**src/rtl/button_reader.sv**
```systemverilog
// Pushbutton front end: 2-FF synchroniser, polarity normalisation and a
// debounce FSM producing a clean level, press/release/long-press strobes and a press count.
module button_reader #(
  parameter int DEBOUNCE_CYCLES = 1_000_000,
  parameter int LONG_CYCLES     = 100_000_000,
  parameter bit ACTIVE_LOW      = 1'b1,
  parameter int CNT_W           = 8
) (
  input  logic             sysClk_i,
  input  logic             rst_i,
  input  logic             btn_i,
  output logic             pressed_o,
  output logic             press_o,
  output logic             release_o,
  output logic             long_press_o,
  output logic [CNT_W-1:0] press_count_o
);

  localparam int DB_W   = (DEBOUNCE_CYCLES > 1) ? $clog2(DEBOUNCE_CYCLES) : 1;
  localparam int HOLD_W = (LONG_CYCLES > 1) ? $clog2(LONG_CYCLES) : 1;
  localparam logic [DB_W-1:0]   DB_MAX   = DB_W'(DEBOUNCE_CYCLES - 1);
  localparam logic [HOLD_W-1:0] HOLD_MAX = HOLD_W'(LONG_CYCLES - 1);
  localparam logic INACTIVE_PIN = ACTIVE_LOW;

  typedef enum logic [1:0] {
    RELEASED   = 2'd0,
    DB_PRESS   = 2'd1,
    PRESSED    = 2'd2,
    DB_RELEASE = 2'd3
  } state_e;

  logic              sync1_q;
  logic              sync2_q;
  logic              act_s;
  state_e            state_q;
  logic [DB_W-1:0]   db_t_q;
  logic [HOLD_W-1:0] hold_t_q;
  logic              long_done_q;
  logic              pressed_q;
  logic              press_q;
  logic              release_q;
  logic              long_press_q;
  logic [CNT_W-1:0]  press_count_q;

  // Synchroniser resets to the idle pin level so reset never looks like a press.
  always_ff @(posedge sysClk_i) begin
    if (rst_i) begin
      sync1_q <= INACTIVE_PIN;
      sync2_q <= INACTIVE_PIN;
    end else begin
      sync1_q <= btn_i;
      sync2_q <= sync1_q;
    end
  end

  assign act_s = ACTIVE_LOW ? ~sync2_q : sync2_q;

  // Debounce FSM, hold timer and registered outputs.
  always_ff @(posedge sysClk_i) begin
    if (rst_i) begin
      state_q       <= RELEASED;
      db_t_q        <= '0;
      hold_t_q      <= '0;
      long_done_q   <= 1'b0;
      pressed_q     <= 1'b0;
      press_q       <= 1'b0;
      release_q     <= 1'b0;
      long_press_q  <= 1'b0;
      press_count_q <= '0;
    end else begin
      press_q      <= 1'b0;
      release_q    <= 1'b0;
      long_press_q <= 1'b0;

      case (state_q)
        RELEASED: begin
          if (act_s) begin
            state_q <= DB_PRESS;
            db_t_q  <= '0;
          end
        end
        DB_PRESS: begin
          if (!act_s) begin
            state_q <= RELEASED;
          end else if (db_t_q == DB_MAX) begin
            state_q       <= PRESSED;
            press_q       <= 1'b1;
            pressed_q     <= 1'b1;
            press_count_q <= press_count_q + CNT_W'(1);
            hold_t_q      <= '0;
            long_done_q   <= 1'b0;
          end else begin
            db_t_q <= db_t_q + DB_W'(1);
          end
        end
        PRESSED: begin
          if (!act_s) begin
            state_q <= DB_RELEASE;
            db_t_q  <= '0;
          end
        end
        DB_RELEASE: begin
          // A bounce back to pressed keeps the hold timer running.
          if (act_s) begin
            state_q <= PRESSED;
          end else if (db_t_q == DB_MAX) begin
            state_q   <= RELEASED;
            release_q <= 1'b1;
            pressed_q <= 1'b0;
          end else begin
            db_t_q <= db_t_q + DB_W'(1);
          end
        end
        default: begin
          state_q <= RELEASED;
        end
      endcase

      if ((state_q == PRESSED || state_q == DB_RELEASE) && !long_done_q) begin
        if (hold_t_q == HOLD_MAX) begin
          long_press_q <= 1'b1;
          long_done_q  <= 1'b1;
        end else begin
          hold_t_q <= hold_t_q + HOLD_W'(1);
        end
      end
    end
  end

  assign pressed_o     = pressed_q;
  assign press_o       = press_q;
  assign release_o     = release_q;
  assign long_press_o  = long_press_q;
  assign press_count_o = press_count_q;

endmodule
```
**config.mk**
```make
export PLATFORM = ihp-sg13g2
export DESIGN_NAME = button_reader
export DESIGN_NICKNAME = d
export VERILOG_FILES = /design/src/rtl/button_reader.sv
export SDC_FILE = /design/constraint.sdc
export NUM_CORES = 1
export LEC_CHECK = 0
export ABC_AREA = 1
export BUFFER_PORTS_ARGS = -buffer_cell sg13g2_buf_2
export CORE_ASPECT_RATIO = 1.4
export CORE_MARGIN = 20
export CORE_UTILIZATION = 41
export DETAILED_ROUTE_END_ITERATION = 8
export GPL_ROUTABILITY_DRIVEN = 0
export PLACE_DENSITY = 0.7
export SYNTH_ARGS = -nofsm -noshare
export SYNTH_HDL_FRONTEND = slang
export SYNTH_SLANG_ARGS = --single-unit
```
**constraint.sdc**
```tcl
create_clock -name sysClk_i -period 2.3 [get_ports sysClk_i]
set_clock_uncertainty 0.1 [all_clocks]
set_input_delay 0.23 -clock sysClk_i [delete_from_list [all_inputs] [get_ports sysClk_i]]
set_output_delay 0.23 -clock sysClk_i [all_outputs]
set_load 0.02 [all_outputs]
```
* Word-level counts from Yosys, hierarchy flattened
Index checks and enable logic that the tools add are counted.
** Cells by class
- Muxes and demuxes :: 30
- Reduce and logical (&&, ||, !) cells :: 12
- Equal/unequal tests :: 13
- $add $sub $neg :: 3
- Bitwise gates (word level) :: 4
** Operator list (count)
- 27-bit 2-to-1 mux :: 5
- 20-bit 2-to-1 mux :: 5
- 20-bit case mux with 4 select lines :: 1
- 27-bit by 1-bit adder with 27-bit output, second input constant :: 1
- 27-bit equality test, second input constant :: 1
- 20-bit by 1-bit adder with 20-bit output, second input constant :: 1
- 20-bit equality test, second input constant :: 1
- 2-bit 2-to-1 mux :: 6
- 2-bit != test, second input constant :: 6
- 1-bit 2-to-1 mux :: 11
- 8-bit by 1-bit adder with 8-bit output, second input constant :: 1
- 2-bit case mux with 4 select lines :: 1
- 4-bit AND reduction :: 2
- 3-bit != test, second input constant :: 2
- 3-bit OR reduction :: 2
- 5-bit AND reduction :: 1
- 2-bit equality test, second input constant :: 2
- 1-bit inverter :: 4
- 3-bit AND reduction :: 1
- 2-bit by 1-bit equality test with 1-bit output, second input constant :: 1
- 2-bit zero test :: 1
- 1-bit case mux with 2 select lines :: 1
- 2-bit nonzero test :: 1
- 2-bit OR reduction :: 1
- other kinds (3) :: 3
** Storage, ports and cells
- Output and inout bits :: 12
- Bits in registers :: 64
- Input port bits :: 3
- Word-level logic and storage cells :: 73

* Logic depth before layout (Yosys ltp)
Gate-level depths: netlist of the first run.
- Depth after elaboration :: 6
- Depth in mapped cells :: 16
- Depth with buffers taken out :: 16

* Worst setup path after synthesis of the first run
OpenSTA, ideal clock, no wires.
- Path type :: register to register
- Start point :: register db_t_q[0]
- End point :: register press_count_q[5] (netlist: press_count_o[5])
- Cell stages (with the launch flop) :: 13
- Clock period less this slack :: 1.614 ns
- Setup slack :: 0.686 ns
- Library setup time :: 0.125 ns
- Arrival time :: 1.388 ns
- Path buffers :: 0
- Required time :: 2.075 ns
- Cells stage by stage :: dfrbpq_1 > nand3_1 > nor2b_2 > nand2_2 > nor2b_2 > nand4_1 > nor2_2 > nand2_2 > nor3_2 > and2_2 > nand2_2 > nor3_1 > nor3_2
** On the way
- Cells in the longest elaborated chain, start to end :: 2
** Ends and longest elaborated chain
- start: declaration :: RTL line 36 : logic [DB_W-1:0] db_t_q;
- start signal: assignment :: RTL line 93 : db_t_q <= db_t_q + DB_W'(1);
- start signal: assignment :: RTL line 111 : db_t_q <= db_t_q + DB_W'(1);
- 20-bit equality test :: RTL line 85 : end else if (db_t_q == DB_MAX) begin
- 3-bit AND reduction (no source line)
- end signal: assignment :: RTL line 89 : press_count_q <= press_count_q + CNT_W'(1);
- end: declaration :: RTL line 43 : logic [CNT_W-1:0] press_count_q;
No other way between the ends.
A chain may end at the register's enable or synchronous reset.

* Final worst setup path of the first run
- Start point :: register hold_t_q[0]
- End point :: register hold_t_q[24]
** On the way
- Cells in the longest elaborated chain, start to end :: 3
- Elaborated cells on any way between the ends :: 4
** Ends and longest elaborated chain
- start: declaration :: RTL line 37 : logic [HOLD_W-1:0] hold_t_q;
- start signal: assignment :: RTL line 124 : hold_t_q <= hold_t_q + HOLD_W'(1);
- 27-bit by 1-bit adder with 27-bit output / 27-bit equality test (equally long branches) :: RTL line 124, 120
- 27-bit 2-to-1 mux (*) :: RTL line 120 : if (hold_t_q == HOLD_MAX) begin
- 27-bit 2-to-1 mux (*) :: RTL line 119 : if ((state_q == PRESSED || state_q == DB_RELEASE) && !long_done_q) begin
Mark *: on every way between the ends. The rest lies on a longest branch, timed or not.

==> flow_metrics.py, run 1 <==
metrics = {
    "outcome": {
        "status": "finished with violations",
        "violations": "max-fanout violations",
    },
    "synth": {
        "post_synth_num_cell_types": 30,
        "mean_post_synth_cell_area_um2": 15.1,
        "synth-seq-area-share": 0.523,
        "synth_top_area_share": 0.523,
        "netlist_instances": 396,
        "synth_top_area_cell": "dfrbpq_1",
        "post_synth_main_area_contributors": "dfrbpq_1 (52%), nor2_1 (6.8%), nor3_1 (5.6%)",
        "ys.warnings.count": 1,
        "synth.cell_area_um2": 6000,
        "count_of_state_elements_after_synthesis": 64,
    },
    "timing": {
        "worst_slew_margin_rel": 0.858,
        "setup-violations-final": 0,
        "finalSetupTns_ns": 0,
        "final.setup.worst_slack_ns": 0.360,
        "timing.final.crit_period_ns": 1.94,
        "worst-slew-pin-transition_ns": 0.356,
        "rsz_0062_raised_after_global_routing": "no",
        "clock.fmax_mhz": 516,
        "maxSlewViolCount": 0,
        "layout_worst_path_cycle_share": 0.843,
        "drv_fanout": 1,
        "report.final.hold_viol_count": 0,
    },
    "floorplanning": {
        "die-area_um2": 26000,
        "floorplan.core_area_um2": 14200,
        "tapCellCount": 0,
        "num_rows": 37,
        "initial_utilization": 0.421,
        "ios": 15,
        "die_w_um": 142,
        "fp.dieH_um": 183,
    },
    "routing": {
        "route.detailed.drc": 0,
        "number_of_vias_in_the_routed_layout": 2779,
        "route.metal4.wl_um": 181,
        "postRouteAntennaNets": 0,
        "routed_wire_length_on_metal3_mm": 3.56,
        "wl_metal2_mm": 5.76,
        "routed_wirelength_mm": 9.50,
        "drt_pre_antenna_iters": 4,
        "drt_first_iter_violations": 124,
        "avgRoutedWirePerCell_um": 19.2,
        "dr.max_layer_used": "Metal4",
        "routed_via_density": 5.61,
    },
    "power": {
        "power.share.sequential": 0.510,
        "peakVddDrop_uv": 2750,
        "switching_share": 0.137,
        "p_clk_frac": 0.478,
        "power.density_nw_per_um2": 400,
        "p_switching_mw": 0.406,
        "cellLeakagePower_nw": 464,
        "part_of_the_total_power_dissipated_in_combinational_logic": 0.012,
        "totalPowerFinal_mw": 2.96,
        "internal_power_mw": 2.55,
    },
    "placement": {
        "dpl_hpwl_mm": 7.53,
        "dp_worst_setup_slack_ns": 0.365,
        "buffer_ports.inserted": 14,
        "placed_cell_area_um2": 6610,
    },
    "worst_setup_path": {
        "timing.critical_path.max_delay_family": "simple AND/OR/NAND/NOR gates",
        "worst_path_largest_cell_delay_ns": 0.25,
        "worst-endpoint-arrival_ns": 2.00,
        "critical_path_depth": 11,
        "critPathKind": "flip-flop to flip-flop",
        "critPathSlowestCell": "nand4_1",
        "setup.worst_path.start": "hold_t_q[0]",
        "r2r-end": "hold_t_q[24]",
        "setup.worst_path.start_class": "flip-flop",
        "worst-path-max-fanout": 5,
        "crit_path_cell_trace": "nand2_2 -> nor3_2 -> nand4_1 -> nor3_2 -> nand4_1 -> nor3_2 -> nand2_2 -> nor2_2 -> nand3_1 -> nand2b_1 -> nand2_1",
        "reg2regPathDepth": 11,
        "worst_setup_path_end_kind": "flip-flop",
        "worst-r2r-setup-slack_ns": 0.36,
        "critical_path_buf_inv_count": 0,
        "worstReg2RegStart": "hold_t_q[0]",
        "worst_path_most_repeated_cell": "nor3_2",
        "worst_ep_required_time_ns": 2.36,
    },
    "job": {
        "maxCapViolCount": 0,
    },
    "min_path": {
        "hold_path_class": "flip-flop to flip-flop",
        "timing.hold.worst_path_depth": 1,
        "worst_hold_path.endpoint": "sync2_q",
        "worstHoldStart": "sync1_q",
    },
    "clock_tree": {
        "clock_sink_count": 64,
        "tritoncts": "built",
        "cts.root.buffer_cell": "buf_8",
        "postCtsSetupRepairBufs": 0,
        "clock_tree.buffer_depth": 2,
        "cts.clk_slew.worst_paths_ns": 0.03,
        "cts-buffers-inserted": 17,
        "clkLatencyLatePin_ns": 0.29,
        "clock_h_tree_levels": 4,
    },
    "cells_and_area": {
        "layout_common_cells": "dfrbpq_1 (64), tiehi (64), nor2_1 (56)",
        "area.growth.synth_to_final_pct": 23.2,
        "layout-drive-gt1-share": 0.109,
        "fillCellCount": 812,
        "n_diodes": 0,
        "final_util": 0.519,
        "stdcell_area_um2": 7390,
        "design.final.nets": 500,
    },
    "global_routing": {
        "grt_antenna_before_repair": 0,
        "grtUsageTotal": 0.0545,
        "grt_pass1_wl_mm": 15.8,
        "vias_in_the_first_global_route": 2679,
        "grt_remaining_overflow": 0,
        "grt_start_max_net_pins": 17,
    },
}
## power by group through the flow
stage / clock, mW / sequential [mW] / combinational (mW)
after CTS: 1.44 / 1.51 / 0.0344
after floorplan: 0 / 1.52 / 0.0244
after detailed placement: 0 / 1.52 / 0.0322
after global placement: 0 / 1.52 / 0.0321
final: 1.41 / 1.51 / 0.0357
after global routing: 1.49 / 1.51 / 0.0412
## cell families after synthesis
group	Yosys count	synth area share
and+or+nand+nor	213	0.316
DFF	64	0.523
buffers and inverters	63	0.0605
AOI/OAI and AO/OA	46	0.0774
xor gates and xnor gates	9	0.0218
other	1	0.00121
## metrics by stage
stage | cells | hold slack [ns]
floorplan | 459 | 0.153
global placement | 476 | 0.158
detailed placement | 476 | 0.160
CTS | 495 | 0.177
global route | 495 | 0.185
finish | 495 | 0.172
## Yosys cell counts
library cell   n
dfrbpq_1      64
nor2_1        56
inv_1         53
nand2_1       38
nor3_1        37
a21oi_1       24
nand3_1       17
nand4_1       14
o21ai_1       11
nor4_1        10
nand2_2        8
nand2b_1       8
a221oi_1       7
buf_1          7
nor2b_1        6
nor3_2         6
xnor2_1        6
a22oi_1        3
and3_1         3
nor2_2         3
xor2_1         3
inv_2          2
nand3b_1       2
nor2b_2        2
a21o_1         1
and2_1         1
and2_2         1
buf_2          1
or2_1          1
tiehi          1
## registers in the layout, summed over array words and instances, names as in the netlist
register and count:
db_t_q 20, press_count_o 8, sync2_q 1, pressed_o 1, hold_t_q 27, press_o 1, long_done_q 1, state_q 2
long_press_o 1, sync1_q 1, release_o 1
## worst max path at each step
stage,to,slack [ns]
floorplan,press_count_o[5],0.69
global placement,hold_t_q[24],0.38
detailed placement,hold_t_q[24],0.36
CTS,hold_t_q[24],0.33
global route,hold_t_q[24],0.1
finish,hold_t_q[24],0.36
## timing repair
item / CTS / global route
hold buffers: 2 / 0
resized for setup: 0 / 0
hold endpoints to repair: 2 / 0
## layout make-up
class | instances | area, um2 | share of cell area
Tie cell | 64 | 464 | 0.0629
Multi-Input combinational cell | 268 | 2490 | 0.337
Inverter | 55 | 303 | 0.0410
Timing Repair Buffer | 27 | 247 | 0.0334
Sequential cell | 64 | 3140 | 0.424
Clock buffer | 17 | 749 | 0.101
## metal layers
layer,track usage,vias up
Metal4,0,0
Metal2,0.152,1219
Metal3,0.0741,35
Metal1,-,1525
Metal5,0,-
Power figures use the tool's default switching activity.
==> run 2: changes to the inputs <==
--- a/config.mk
+++ b/config.mk
@@ -5,14 +5,14 @@
 export SDC_FILE = /design/constraint.sdc
 export NUM_CORES = 1
 export LEC_CHECK = 0
-export ABC_AREA = 1
+export ABC_AREA = 0
 export BUFFER_PORTS_ARGS = -buffer_cell sg13g2_buf_2
 export CORE_ASPECT_RATIO = 1.4
 export CORE_MARGIN = 20
 export CORE_UTILIZATION = 41
 export DETAILED_ROUTE_END_ITERATION = 8
 export GPL_ROUTABILITY_DRIVEN = 0
-export PLACE_DENSITY = 0.7
+export PLACE_DENSITY = 0.72
 export SYNTH_ARGS = -nofsm -noshare
 export SYNTH_HDL_FRONTEND = slang
 export SYNTH_SLANG_ARGS = --single-unit
==> constraint.sdc (replaced) <==
create_clock -name sysClk_i -period 1.7 [get_ports sysClk_i]
set_clock_uncertainty 0.1 [all_clocks]
set_input_delay 0.17 -clock sysClk_i [delete_from_list [all_inputs] [get_ports sysClk_i]]
set_output_delay 0.17 -clock sysClk_i [all_outputs]
set_load 0.02 [all_outputs]
==> run 2 against run 1 <==
- the flow still finishes with violations (max-fanout violations)
- critical path type unchanged
- highest routed layer unchanged
- sequential cell count did not move
- synthesized cell count rose by 1.0%
- first-iteration DRC count rose by 25%
- cell area rose by 6.7%
- sequential power rose by 35%
- synthesized area rose by 7.4%
- sequential share of layout area fell by 2.7 points
- count of clock-buffer cells in the layout did not move
- worst setup slack got worse by 0.20 ns
- utilization rose by 0.061 points
- total power rose by 36%
==> flow_metrics.py, run 2 <==
metrics = {
    "clock_tree": {
        "ctsHoldBuffers": 2,
        "cts_resized": 0,
        "clock_h_tree_levels": 4,
        "clock_sink_count": 64,
        "tritoncts": "built",
        "clkLatencyLatePin_ns": 0.29,
        "cts-buffers-inserted": 17,
        "clock_tree.buffer_depth": 2,
        "postCtsSetupRepairBufs": 0,
        "cts.root.buffer_cell": "buf_8",
        "cts.clk_slew.worst_paths_ns": 0.03,
    },
    "timing": {
        "rsz_0062_raised_after_global_routing": "no",
        "worst_slew_margin_rel": 0.829,
        "drv_fanout": 1,
        "finalSetupTns_ns": 0,
        "layout_worst_path_cycle_share": 0.906,
        "clock.fmax_mhz": 650,
        "timing.final.crit_period_ns": 1.54,
        "maxSlewViolCount": 0,
        "report.final.hold_viol_count": 0,
        "hold-worst-slack_ns": 0.180,
        "setup-violations-final": 0,
        "worst-slew-pin-transition_ns": 0.429,
    },
    "synth": {
        "count_of_state_elements_after_synthesis": 64,
        "ys.warnings.count": 1,
        "post_synth_num_cell_types": 33,
        "synth.cells.most_frequent": "dfrbpq_1 (64), nor2_1 (39), a21oi_1 (33)",
        "synth_top_area_share": 0.487,
        "netlist_instances": 400,
        "synth-seq-area-share": 0.487,
        "synth_flop_cell": "dfrbpq_1",
        "mean_post_synth_cell_area_um2": 16.1,
        "synth_top_area_cell": "dfrbpq_1",
        "post_synth_main_area_contributors": "dfrbpq_1 (49%), a21oi_1 (4.7%), nor2_1 (4.4%)",
        "yosys.cell_count.top_type": "dfrbpq_1",
        "synth.cell_area_um2": 6440,
    },
    "power": {
        "cellLeakagePower_nw": 491,
        "switching_share": 0.140,
        "internal_power_mw": 3.45,
        "peakVddDrop_uv": 6760,
        "power.density_nw_per_um2": 510,
        "part_of_the_total_power_dissipated_in_combinational_logic": 0.013,
        "power.share.sequential": 0.508,
        "p_switching_mw": 0.563,
        "p_clk_frac": 0.479,
    },
    "worst_setup_path": {
        "worst-path-max-fanout": 8,
        "worst_setup_path_end_kind": "flip-flop",
        "setup.worst_path.start_class": "flip-flop",
        "worst-endpoint-arrival_ns": 1.59,
        "worst_ep_required_time_ns": 1.75,
        "critPathKind": "flip-flop to flip-flop",
        "worst-r2r-setup-slack_ns": 0.16,
    },
    "cells_and_area": {
        "post_layout_nonfiller_instances": 512,
        "layout-drive-gt1-share": 0.0859,
        "layout_common_cells": "dfrbpq_1 (64), tiehi (64), nor2_1 (39)",
        "multiInputGateArea_um2": 3040,
        "area.growth.synth_to_final_pct": 22.5,
        "regArea_um2": 3140,
        "largest-register": "hold_t_q",
        "final_util": 0.520,
        "fillCellCount": 873,
        "n_diodes": 0,
        "design.final.nets": 517,
        "largest_register_ff_count": 27,
        "stdcell_area_um2": 7890,
    },
    "routing": {
        "avgRoutedWirePerCell_um": 21.4,
        "postRouteAntennaNets": 0,
        "routed_wirelength_mm": 11.0,
        "drt_pre_antenna_iters": 4,
        "number_of_vias_in_the_routed_layout": 3087,
        "drt_first_iter_violations": 155,
        "routed_via_density": 6.03,
        "route.detailed.drc": 0,
    },
    "placement": {
        "buffer_ports.inserted": 14,
        "placed_cell_area_um2": 7100,
        "dpl_hpwl_mm": 8.37,
        "numPlacedInstances": 493,
    },
    "global_routing": {
        "grtUsageTotal": 0.0573,
        "grt_pass1_wl_mm": 17.7,
        "vias_in_the_first_global_route": 2948,
        "grt_antenna_before_repair": 0,
        "grt_remaining_overflow": 0,
        "grt_start_max_net_pins": 17,
    },
    "job": {
        "maxCapViolCount": 0,
    },
    "floorplanning": {
        "die-area_um2": 27500,
        "floorplan.core_area_um2": 15200,
        "initial_utilization": 0.424,
        "tapCellCount": 0,
        "ios": 15,
        "num_rows": 38,
        "die_w_um": 146,
        "fp.dieH_um": 188,
    },
    "outcome": {
        "violations": "max-fanout violations",
        "status": "finished with violations",
    },
    "min_path": {
        "hold_path_class": "flip-flop to flip-flop",
    },
}
## run 2: cell types whose count changed after synthesis, sizes merged, moves of 8 or more
| cell | before | now |
|---|---|---|
| inv | 55 | 20 |
| a21oi | 24 | 33 |
| and2 | 2 | 18 |
| nand2 | 46 | 26 |
| or2 | 1 | 9 |
| nor3 | 43 | 26 |
| nand3 | 17 | 26 |
| and4 | 0 | 11 |
| or3 | 0 | 9 |
| nor2 | 59 | 41 |
## run 2: routing by layer
metal	share of wire	vias up	GRT usage	routed length, um
Metal5	0	-	0	0
Metal3	0.37	65	0.0748	4050
Metal4	0.038	0	0	413
Metal2	0.59	1376	0.166	6500
Metal1	-	1646	-	-
## run 2: cell families (layout without fill, tap and decap cells)
logic type,after synthesis,after routing,share of synthesized area
other,1,64,0.00113
multiplexers,6,6,0.0169
buffers and inverters,34,83,0.0389
XOR/XNOR,15,15,0.0338
AND/OR/NAND/NOR,224,224,0.340
flip-flops,64,64,0.487
AO/OA/AOI/OAI,56,56,0.0823
## run 2: final cells by class
class	count	area share
Multi-Input combinational cell	301	0.386
Inverter	20	0.0138
Timing Repair Buffer	46	0.0486
Tie cell	64	0.0589
Clock buffer	17	0.0950
Sequential cell	64	0.398
## run 2: critical path, cell delays in order (launching register included)
cell and delay, ns:
dfrbpq_1 0.25, nand3_1 0.21, nor2_1 0.18, nand4_1 0.12, buf_1 0.16, buf_1 0.13, or3_1 0.16, a21oi_1 0.09
## run 2: metrics by stage
| step | total power [mW] | setup slack (ns) |
|---|---|---|
| final | 4.02 | 0.161 |
| after floorplan | 2.09 | 0.412 |
| after detailed placement | 2.11 | 0.190 |
| after CTS | 4.06 | 0.170 |
| after global placement | 2.11 | 0.226 |
| after global routing | 4.13 | 0.0194 |
## run 2: path summary, 6_finish.rpt
| kind | end | startpoint | depth (start not counted) |
|---|---|---|---|
| min reg2reg | sync2_q | sync1_q | 1 |
| max | press_count_o[2] | db_t_q[0] | 7 |
| max reg2reg | press_count_o[2] | db_t_q[0] | 7 |
| min | sync2_q | sync1_q | 1 |
## run 2: power groups by stage
stage | combinational (mW) | sequential (mW) | clock, mW
2_1_floorplan | 0.0350 | 2.06 | 0
3_3_place_gp | 0.0484 | 2.06 | 0
3_5_place_dp | 0.0482 | 2.06 | 0
4_1_cts | 0.0511 | 2.04 | 1.97
5_1_grt | 0.0611 | 2.04 | 2.03
6_report | 0.0533 | 2.04 | 1.92
==> run 3: changes to the inputs <==
--- a/config.mk
+++ b/config.mk
@@ -12,7 +12,7 @@
 export CORE_UTILIZATION = 41
 export DETAILED_ROUTE_END_ITERATION = 8
 export GPL_ROUTABILITY_DRIVEN = 0
-export PLACE_DENSITY = 0.72
+export PLACE_DENSITY = 0.66
 export SYNTH_ARGS = -nofsm -noshare
 export SYNTH_HDL_FRONTEND = slang
 export SYNTH_SLANG_ARGS = --single-unit
==> run 3 against run 2 <==
- total power rose by 0.15%
- via count fell by 0.65%
- critical endpoint is now hold_t_q[19]
- non-clock buffer count rose by 1
- utilization rose by 0.12 points
- the flow still finishes with violations (max-fanout violations)
==> flow_metrics.py, run 3 (synthesis gave the netlist of run 2 again) <==
metrics = {
    "outcome": {
        "status": "finished with violations",
        "violations": "max-fanout violations",
    },
    "cells_and_area": {
        "n_diodes": 0,
        "post_layout_nonfiller_instances": 513,
        "largest-register": "hold_t_q",
        "area.growth.synth_to_final_pct": 22.8,
        "largest_register_ff_count": 27,
        "layout_common_cells": "dfrbpq_1 (64), tiehi (64), nor2_1 (39)",
        "layout-drive-gt1-share": 0.0819,
        "final_util": 0.521,
        "design.final.nets": 518,
        "fillCellCount": 859,
        "regArea_um2": 3140,
        "multiInputGateArea_um2": 3040,
        "stdcell_area_um2": 7900,
    },
    "clock_tree": {
        "cts-buffers-inserted": 17,
        "clkLatencyLatePin_ns": 0.30,
        "clock_tree.buffer_depth": 2,
        "tritoncts": "built",
        "clock_h_tree_levels": 4,
        "cts.root.buffer_cell": "buf_8",
        "cts.clk_slew.worst_paths_ns": 0.03,
        "clock_sink_count": 64,
    },
    "timing": {
        "setup-violations-final": 0,
        "rsz_0062_raised_after_global_routing": "no",
        "maxSlewViolCount": 0,
        "layout_worst_path_cycle_share": 0.888,
        "hold-worst-slack_ns": 0.185,
        "worst_slew_margin_rel": 0.844,
        "worst-slew-pin-transition_ns": 0.390,
        "timing.final.crit_period_ns": 1.51,
        "drv_fanout": 1,
        "final.setup.worst_slack_ns": 0.190,
        "finalSetupTns_ns": 0,
        "report.final.hold_viol_count": 0,
        "clock.fmax_mhz": 662,
    },
    "routing": {
        "number_of_vias_in_the_routed_layout": 3067,
        "postRouteAntennaNets": 0,
        "routed_via_density": 5.98,
        "avgRoutedWirePerCell_um": 21.3,
        "drt_pre_antenna_iters": 4,
        "route.detailed.drc": 0,
        "routed_wirelength_mm": 10.9,
        "drt_first_iter_violations": 157,
    },
    "power": {
        "power.density_nw_per_um2": 509,
        "cellLeakagePower_nw": 492,
        "peakVddDrop_uv": 4340,
        "totalPowerFinal_mw": 4.02,
    },
    "global_routing": {
        "grtUsageTotal": 0.0575,
        "grt_antenna_before_repair": 0,
        "vias_in_the_first_global_route": 2886,
        "grt_remaining_overflow": 0,
        "grt_pass1_wl_mm": 17.9,
        "grt_start_max_net_pins": 17,
    },
    "floorplanning": {
        "tapCellCount": 0,
        "fp.dieH_um": 188,
        "initial_utilization": 0.424,
        "die_w_um": 146,
        "num_rows": 38,
        "ios": 15,
        "die-area_um2": 27500,
        "floorplan.core_area_um2": 15200,
    },
    "worst_setup_path": {
        "r2r-end": "hold_t_q[19]",
        "critPathKind": "flip-flop to flip-flop",
        "worst_setup_path_end_kind": "flip-flop",
        "worstReg2RegStart": "db_t_q[3]",
        "worst-r2r-setup-slack_ns": 0.19,
        "worst-endpoint-arrival_ns": 1.58,
        "worst-path-max-fanout": 7,
        "reg2regPathDepth": 7,
        "setup.worst_path.start_class": "flip-flop",
        "worst_ep_required_time_ns": 1.77,
    },
    "placement": {
        "dp_worst_setup_slack_ns": 0.160,
        "numPlacedInstances": 493,
        "placed_cell_area_um2": 7110,
        "buffer_ports.inserted": 14,
        "dpl_hpwl_mm": 8.39,
    },
    "job": {
        "maxCapViolCount": 0,
    },
    "min_path": {
        "hold_path_class": "flip-flop to flip-flop",
        "worstHoldStart": "sync1_q",
        "worst_hold_path.endpoint": "sync2_q",
        "timing.hold.worst_path_depth": 1,
    },
}
## run 3: power by group
part / internal [mW] / switching (mW) / total, mW
registers: 2.04 / 0.00181 / 2.04
logic: 0.0121 / 0.0417 / 0.0538
clock network: 1.41 / 0.525 / 1.93
## run 3: area by class of cell
| cell class | count | area share |
|---|---|---|
| sequential | 64 | 0.397 |
| inverter | 20 | 0.0138 |
| timing repair buffer | 47 | 0.0507 |
| tie | 64 | 0.0588 |
| clock buffer | 17 | 0.0948 |
| multi-input combinational | 301 | 0.385 |
## run 3: routing by layer
layer   track usage  wire (um)  vias up
Metal1            -          -     1634
Metal2        0.167       6560     1357
Metal3       0.0740       3900       72
Metal4     0.000997        450        4
Metal5            0         34        -
## run 3: how the worst max path moves through the flow
stage / from / end / slack (ns)
after floorplan: state_q[1] / hold_t_q[16] / 0.41
final: db_t_q[3] / hold_t_q[19] / 0.19
after global routing: db_t_q[0] / hold_t_q[12] / 0.05
after CTS: db_t_q[0] / hold_t_q[19] / 0.15
after detailed placement: db_t_q[0] / hold_t_q[19] / 0.16
after global placement: db_t_q[0] / hold_t_q[19] / 0.17
## run 3: worst max-delay path, stage by stage, from the launching register on
cell	delay [ns]
dfrbpq_1	0.22
nand3_1	0.20
nor2_1	0.19
nand4_1	0.20
buf_1	0.18
buf_1	0.16
nand3b_1	0.08
a21oi_1	0.06
## run 3: what timing repair did
action                                  4_1_cts  5_1_grt
hold buffers                                  2        0
setup buffers                                 0        1
hold endpoints to repair                      2        0
gates resized for setup                       0        0
endpoints found under the setup margin        0        9
